==> config.mk <==
export PLATFORM = asap7
export DESIGN_NAME = array_div_server
export DESIGN_NICKNAME = d
export VERILOG_FILES = /design/src/rtl/array_div_server.sv
export SDC_FILE = /design/constraint.sdc
export NUM_CORES = 2
export LEC_CHECK = 0
export BUFFER_PORTS_ARGS = -buffer_cell BUFx4_ASAP7_75t_R
export CORE_ASPECT_RATIO = 2
export CORE_MARGIN = 1
export CORE_UTILIZATION = 50
export CORNER = TC
export CTS_CLUSTER_SIZE = 28
export DETAILED_ROUTE_END_ITERATION = 16
export PLACE_DENSITY = 0.73
export SETUP_SLACK_MARGIN = 30.0
export SYNTH_ARGS = -nofsm -noshare
export SYNTH_HDL_FRONTEND = slang
export SYNTH_SLANG_ARGS = --single-unit
==> constraint.sdc <==
# times in ps, capacitances in fF
create_clock -name clk -period 1015 [get_ports clk]
set_clock_uncertainty 20 [all_clocks]
set_input_delay 101.5 -clock clk [delete_from_list [all_inputs] [get_ports clk]]
set_output_delay 101.5 -clock clk [all_outputs]
set_load 0.5 [all_outputs]
==> src/rtl/array_div_server.sv <==
// array_div_server: 6-lane fixed-point divider sharing one control FSM (radix-2 restoring).
// Latency: done pulses WIDTH+FRAC_BITS+2 enabled cycles after the accepting edge (2 when divisor is 0).
// Backpressure: a start while busy or during the done cycle is dropped, not queued; en=0 freezes everything.
//
// Ports:
//   clk, rst      rising-edge clock, synchronous active-high reset
//   en            clock enable; low holds all state and outputs
//   start         request strobe, accepted only when idle and not in the done cycle
//   dividends     LANES signed fixed-point dividends, captured on accept
//   divisor       common signed fixed-point divisor, captured on accept
//   quotients     LANES results, valid from done and held until the next result
//   busy          high from the cycle after accept until done
//   done          one-cycle result strobe (stretched while en=0)
//   div_by_zero   divisor was zero (updated with done)
//   overflow      per-lane saturation flags (updated with done)
module array_div_server #(
  parameter int WIDTH     = 36,
  parameter int FRAC_BITS = 18,
  parameter int LANES     = 6
) (
  input  logic                         clk,
  input  logic                         rst,
  input  logic                         en,
  input  logic                         start,
  input  logic [LANES-1:0][WIDTH-1:0]  dividends,
  input  logic [WIDTH-1:0]             divisor,
  output logic [LANES-1:0][WIDTH-1:0]  quotients,
  output logic                         busy,
  output logic                         done,
  output logic                         div_by_zero,
  output logic [LANES-1:0]             overflow
);

  localparam int NW = WIDTH + FRAC_BITS;   // numerator / raw quotient width
  localparam int CW = $clog2(NW);

  localparam logic [WIDTH-1:0] ONE     = WIDTH'(1);
  localparam logic [WIDTH-1:0] MAX_MAG = {1'b0, {(WIDTH-1){1'b1}}};
  localparam logic [CW-1:0]    CNT_TOP = CW'(NW - 1);
  localparam logic [CW-1:0]    CNT_ONE = CW'(1);

  typedef enum logic [1:0] {
    S_IDLE,
    S_LOAD,
    S_ITER,
    S_SIGN
  } state_t;

  state_t state, state_nxt;

  logic [CW-1:0]                 cnt;
  logic [LANES-1:0][WIDTH-1:0]   mag_a;    // dividend magnitudes
  logic [WIDTH-1:0]              mag_b;    // divisor magnitude
  logic                          b_zero;
  logic [LANES-1:0]              neg;      // result sign per lane
  // Numerator bits shift out of the top while quotient bits shift in at the
  // bottom, so after the last iteration this register holds the raw quotient.
  // On the divide-by-zero path it still holds |dividend| << FRAC_BITS.
  logic [LANES-1:0][NW-1:0]      num;
  logic [LANES-1:0][WIDTH-1:0]   rem;

  logic                          accept;

  // Per-lane iteration step
  logic [LANES-1:0][WIDTH:0]     rem_sh;
  logic [LANES-1:0]              ge;
  logic [LANES-1:0][WIDTH-1:0]   rem_sub;

  // Per-lane sign/saturation stage
  logic [LANES-1:0]              sat;
  logic [LANES-1:0][WIDTH-1:0]   res_mag;
  logic [LANES-1:0][WIDTH-1:0]   res;

  function automatic logic [WIDTH-1:0] mag_of(input logic [WIDTH-1:0] x);
    // The most negative word maps to 2^(WIDTH-1), still representable unsigned.
    return x[WIDTH-1] ? (~x + ONE) : x;
  endfunction

  // The done cycle is excluded so a requester cannot chain back-to-back
  // without seeing its result first.
  assign accept = en & start & (state == S_IDLE) & ~done;

  // ---------------- FSM ----------------
  always_ff @(posedge clk) begin
    if (rst) begin
      state <= S_IDLE;
    end else if (en) begin
      state <= state_nxt;
    end
  end

  always_comb begin
    state_nxt = state;
    case (state)
      S_IDLE: if (accept) state_nxt = S_LOAD;
      S_LOAD: state_nxt = b_zero ? S_SIGN : S_ITER;
      S_ITER: if (cnt == '0) state_nxt = S_SIGN;
      S_SIGN: state_nxt = S_IDLE;
      default: state_nxt = S_IDLE;
    endcase
  end

  // ---------------- Lane datapath (combinational) ----------------
  always_comb begin
    rem_sh  = '0;
    ge      = '0;
    rem_sub = '0;
    sat     = '0;
    res_mag = '0;
    res     = '0;
    for (int i = 0; i < LANES; i++) begin
      rem_sh[i]  = {rem[i], num[i][NW-1]};
      ge[i]      = (rem_sh[i] >= {1'b0, mag_b});
      // When ge is set the true difference is below mag_b, so the low
      // WIDTH bits of the modular subtraction are the exact remainder.
      rem_sub[i] = rem_sh[i][WIDTH-1:0] - mag_b;

      if (b_zero) begin
        sat[i] = (num[i] != '0);
      end else begin
        sat[i] = |num[i][NW-1:WIDTH-1];
      end
      res_mag[i] = sat[i] ? MAX_MAG : num[i][WIDTH-1:0];
      res[i]     = neg[i] ? (~res_mag[i] + ONE) : res_mag[i];
    end
  end

  // ---------------- Registers ----------------
  always_ff @(posedge clk) begin
    if (rst) begin
      cnt         <= '0;
      mag_a       <= '0;
      mag_b       <= '0;
      b_zero      <= 1'b0;
      neg         <= '0;
      num         <= '0;
      rem         <= '0;
      quotients   <= '0;
      busy        <= 1'b0;
      done        <= 1'b0;
      div_by_zero <= 1'b0;
      overflow    <= '0;
    end else if (en) begin
      done <= 1'b0;
      case (state)
        S_IDLE: begin
          if (accept) begin
            busy   <= 1'b1;
            mag_b  <= mag_of(divisor);
            b_zero <= (divisor == '0);
            for (int i = 0; i < LANES; i++) begin
              mag_a[i] <= mag_of(dividends[i]);
              neg[i]   <= dividends[i][WIDTH-1] ^ divisor[WIDTH-1];
            end
          end
        end
        S_LOAD: begin
          cnt <= CNT_TOP;
          for (int i = 0; i < LANES; i++) begin
            num[i] <= {mag_a[i], {FRAC_BITS{1'b0}}};
            rem[i] <= '0;
          end
        end
        S_ITER: begin
          cnt <= cnt - CNT_ONE;
          for (int i = 0; i < LANES; i++) begin
            num[i] <= {num[i][NW-2:0], ge[i]};
            rem[i] <= ge[i] ? rem_sub[i] : rem_sh[i][WIDTH-1:0];
          end
        end
        S_SIGN: begin
          quotients   <= res;
          overflow    <= sat;
          div_by_zero <= b_zero;
          done        <= 1'b1;
          busy        <= 1'b0;
        end
        default: ;
      endcase
    end
  end

endmodule
; ---- Word level (Yosys, flattened, before mapping)
; Cells that the tools add are included.
[word_totals]
register_bits = 1032
input_bits = 256
output_inout_bits = 225
[op_classes]
add_sub_neg = 20
magnitude_cmp = 6
eq_ne = 5
muxes = 41
bitwise = 23
n_reduce_logical = 22
[ops]
columns = op, count
row1 = $mux W36, 25
row2 = $pmux W324 S2, 1
row3 = $add A36 B1 Y36 const B, 13
row4 = $not A36 Y36, 13
row5 = $pmux W216 S2, 1
row6 = $reduce_bool A54 Y1, 6
row7 = $ge A37 B36 Y1, 6
row8 = $sub A36 B36 Y36, 6
row9 = $reduce_or A19 Y1, 6
row10 = $logic_not A36 Y1, 1
row11 = $pmux W6 S2, 1
row12 = $mux W1, 9
row13 = $reduce_and A3 Y1, 3
row14 = $pmux W2 S4, 1
row15 = $logic_not A6 Y1, 1
row16 = $sub A6 B1 Y6 const B, 1
row17 = $xor A1 B1 Y1, 6
row18 = $eq A2 B2 Y1 const B, 2
row19 = $mux W2, 2
row20 = $ne A2 B2 Y1 const B, 2
row21 = $reduce_and A2 Y1, 2
row22 = $reduce_bool A2 Y1, 2
row23 = $and A1 B1 Y1, 3
row24 = $eq A2 B1 Y1 const B, 1
row25 = other kinds (3), 3

; ---- Logic depth before layout (Yosys ltp)
[logic_depth]
word_depth = 6
depth_mapped = 16
ltp_nobuf = 14

; ---- Worst setup path before layout
; No wires, ideal clock.
[synth_path]
path_type = in2reg
startpoint = input dividends[39] (netlist bit)
endpoint = register mag_a[71] (netlist bit)
t_arrival_ps = 583.0
setup_slack_ps = 391.7
path_stages = 11
path_buffers = 0
cell_sequence = OR5x1 OR5x1 OR4x1 OR3x1 OR4x1 OR4x1 OR4x1 OR4x1 OR5x1 OA21x2 NOR2x2
[synth_between]
elab_chain_cells = 3
[synth_rtl]
columns = element, line_no
row1 = "start, declared", 25  ; input logic [LANES-1:0][WIDTH-1:0] dividends,
row2 = $not A36 Y36, 76  ; return x[WIDTH-1] ? (~x + ONE) : x;
row3 = $add A36 B1 Y36, 76
row4 = $mux W36, 76
row5 = "end signal, assigned by index", 152  ; mag_a[i] <= mag_of(dividends[i]);
row6 = "end, declared", 52  ; logic [LANES-1:0][WIDTH-1:0] mag_a;
; Every way passes these cells.
; A chain may end at the register's enable or synchronous reset.

; ---- Final worst setup path
[layout_path]
startpoint = register mag_b[0]
endpoint = register rem[121] (netlist bit)
[layout_between]
elab_chain_cells = 3
word_cells_on_any_way = 4
cone_classes = add/sub: 1 / order compare: 1 / mux: 2
[layout_rtl]
columns = element, line_no
row1 = "start, declared", 53  ; logic [WIDTH-1:0] mag_b;
row2 = "start signal, assigned", 149  ; mag_b <= mag_of(divisor);
row3 = $sub A36 B36 Y36 or $ge A37 B36 Y1 (tied branches), "116, 113"
row4 = $mux W36 *, 168  ; rem[i] <= ge[i] ? rem_sub[i] : rem_sh[i][WIDTH-1:0];
row5 = $pmux W216 S2 *, 145  ; case (state)
row6 = "end signal, assigned by index", 168
row7 = "end, declared", 60  ; logic [LANES-1:0][WIDTH-1:0] rem;
; Every way passes the cells marked *; elsewhere a longest branch is shown, timed or not.

==> reports/results.tsv <==
stage	metric	value	unit
synthesis	synthSimpleGateAreaFrac	20.9	%
clock_network	cts_setup_buffers	0	
sta	slew_violations	98	
critical_path	worstSetupStartpointType	register	
outcome	violations	max-slew violations	
global_routing	gr-total-overflow	0	
layout	antenna_cells_inserted	0	
synthesis	synth_flop_cell	DFFHQNx1	
synthesis	synth_fa_ha_area_share	1.52	%
sta	finalCriticalPeriod	790	ps
clock_network	cts_buffers	51	
layout	fillers	10700	
critical_path	r2r_slack	225	ps
clock_network	cts_resized	0	
sta	setup_tns	0	ps
synthesis	seq_area_frac_synth	28.1	%
sta	setup_viol	0	
synthesis	synth_nets	8606	
synthesis	ys_types	41	
critical_path	cp_max_fo	36	
layout	nNetsFinal	8561	
critical_path	crit-reg2reg-launch	mag_b[0]	
placed_design	placed_area	1100	um2
sta	worst_slew_pin_slew	363	ps
critical_path	required	1085	ps
floorplanning	dieArea	2340	um2
route	num_vias	79900	
critical_path	cp-endpoint	rem[121]	
critical_path	rr_endpoint	rem[121]	
floorplanning	core	2130	um2
clock_network	cts_tree	built	
worst_hold_path	holdCritPathClass	primary input to register	
critical_path	critPathKind	register to register	
route	m2Wirelength	10500	um
synthesis	synth_xor_area_share	12.9	%
floorplanning	boundaryPins	481	
clock_network	clkTransAtPathRegs	22	ps
sta	fin_crit_sh	77.9	%
layout	syn_to_final_growth	5.52	%
synthesis	synth-async-reset-ratio	0	%
clock_network	clock_latency	102	ps
synthesis	synth_comb_area_leader	compound AO/OA/AOI/OAI gates	
route	ant_nets	0	
synthesis	synthesis.area	1070	um2
placed_design	gp_congestion	0.599	
clock_network	cts_root_buf	BUFx16f	
synthesis	synth_cells	8343	
route	drt-total-wl	26300	um
sta	max_slew_margin	-13.5	%
route	drt_iter0_drc	2189	
pwr	finalPower	3.62	mW
critical_path	rr_worst_depth	15	
sta	fmax	1270	MHz
placed_design	portBuffers	480	
floorplanning	rows	242	
floorplanning	start_util	50.2	%
synthesis	yosysWarnings	1	
layout	drive_gt1_share	41.6	%
critical_path	crit_arrival	861	ps
clock_network	clock_tree.buffer_depth	3	
clock_network	numClockSinks	1032	
synthesis	synth-compound-area-share	29.8	%
pwr	p_leak	1120	nW
global_routing	first_global_vias	67000	
route	drc	0	
route	dr_wl_m4	3840	um
layout	layout_commonest_cell	DFFHQNx1	
sta	whs	18.8	ps
synthesis	synth_seq_cells	1032	
pwr	p_per_area	3200	nW/um2
job	drv_cap	0	
clock_network	hold_buffers	7	
floorplanning	die_x	34.7	um
floorplanning	die_y	67.5	um
clock_network	h-tree-depth	2	
pwr	vdd_drop_max	2860	uV
critical_path	crit_path_start	mag_b[0]	
layout	layout_common_cells	DFFHQNx1, AO21x1, AND2x2	
global_routing	grt_max_degree	168	
route	routed_via_density	8.93	
critical_path	cp-end-kind	register	
sta	hold_viol	0	
layout	final_area	1130	um2
sta	rsz0062_at_grt	false	
route	drt_first_pass_iters	4	
outcome	outcome	finished with violations	
global_routing	track_usage	12.8	%
route	routedWlPerCell	2.94	um
placed_design	place_hpwl	18600	um
route	wl_m3	11600	um
global_routing	grt_pass1_wl	38700	um
synthesis	synth.avg_cell_area	0.128	um2
## power by group
part           leakage, nW  internal (mW)  total (mW)  switching (mW)
combinational          841          0.630        1.21           0.576
clock                 46.3          0.604        1.06           0.459
sequential             228           1.28        1.35          0.0664
## worst min-delay path by stage
| stage | startpoint | endpoint | slack, ps | cells after the start |
|---|---|---|---|---|
| final | dividends[165] | mag_a[165] | 19 | 3 |
| after global routing | dividends[164] | mag_a[164] | 8 | 3 |
| after CTS | dividends[164] | mag_a[164] | 0.006 | 3 |
| after detailed placement | quotients[128] | quotients[128] | 32 | 1 |
| after global placement | quotients[175] | quotients[175] | 32 | 1 |
| after floorplan | quotients[102] | quotients[102] | 31 | 1 |
## cells in the mapped netlist (7+ instances only)
library cell | instances | share of area (%)
AO32x1 | 220 | 2.4
AO211x2 | 8 | 0.17
NOR2x1 | 94 | 0.77
OAI22x1 | 170 | 2.3
MAJx2 | 113 | 1.4
NAND2x1 | 537 | 4.4
XNOR2x2 | 744 | 11
OAI21x1 | 79 | 0.86
AO31x2 | 8 | 0.17
BUFx2 | 678 | 4.6
NAND3x1 | 102 | 1.5
FAx1 | 7 | 0.13
AO221x1 | 62 | 0.84
AND2x2 | 758 | 6.2
OA22x2 | 7 | 0.095
OR2x2 | 89 | 0.73
XOR2x2 | 115 | 1.7
OR5x1 | 29 | 0.32
OA222x2 | 8 | 0.13
OA211x2 | 592 | 6.4
AND3x1 | 276 | 2.3
AOI21x1 | 118 | 1.3
DFFHQNx1 | 1032 | 28
OA21x2 | 301 | 2.9
AO21x1 | 799 | 6.5
AOI22x1 | 10 | 0.14
AND4x1 | 169 | 1.6
AND5x1 | 94 | 1.0
AOI211x1 | 250 | 4.1
OR4x1 | 68 | 0.65
OA31x2 | 38 | 0.78
OR3x1 | 162 | 1.3
AO22x1 | 41 | 0.50
INVx1 | 547 | 2.2
## sequential cells by signal (all words and copies together) (netlist names)
name	cells
quotients	216
mag_b	36
state	2
cnt	6
neg	6
busy	1
div_by_zero	1
overflow	6
done	1
mag_a	216
b_zero	1
num	324
rem	216
## worst max-delay path: stages (launching register included)
cell,delay [ps]
DFFHQNx1,98
INVx1,70
NAND2x1,34
FAx1,43
FAx1,52
MAJx2,35
MAJx2,28
AO21x1,34
AO31x2,36
AO211x2,32
AO31x2,29
AO211x2,91
BUFx3,61
AND2x2,27
XNOR2x2,33
AO32x1,31
## metrics by stage
step           cells  worst slack (ps)  utilization, %
6_report        8944               225            52.9
5_1_grt         8944               209            52.9
4_1_cts         8942               235            52.9
3_5_place_dp    8842               246            51.4
3_3_place_gp    8842               255            51.4
2_1_floorplan   8343               392               -
## metal layers
metal  global-route usage, %  share of wire [%]  vias up
M7                         0                  0        -
M6                         0                  0        0
M5                      1.23                1.2        0
M4                      4.33                 15      227
M3                      23.0                 44     5580
M2                      34.1                 40    44400
M1                         -                  -    29700
## area by class of cell
class | count | area [um2] | share of cell area [%]
multi-input cells | 6084 | 697 | 61.6
inverters | 547 | 24.0 | 2.12
well taps | 606 | 17.7 | 1.56
repair buffers | 582 | 60.3 | 5.33
flip-flops and latches | 1032 | 301 | 26.6
clock inverters | 22 | 4.07 | 0.360
clock buffers | 71 | 26.6 | 2.35
## kinds of logic (layout without fill, tap and decap cells)
| family | after synthesis | after routing |
|---|---|---|
| compound gates | 2720 | 2720 |
| simple gates | 2385 | 2385 |
| fa+ha+maj | 120 | 120 |
| flops | 1032 | 1032 |
| buf+inv | 1227 | 1222 |
| xor+xnor | 859 | 859 |
Note: power is estimated with default switching activity, not from simulation.
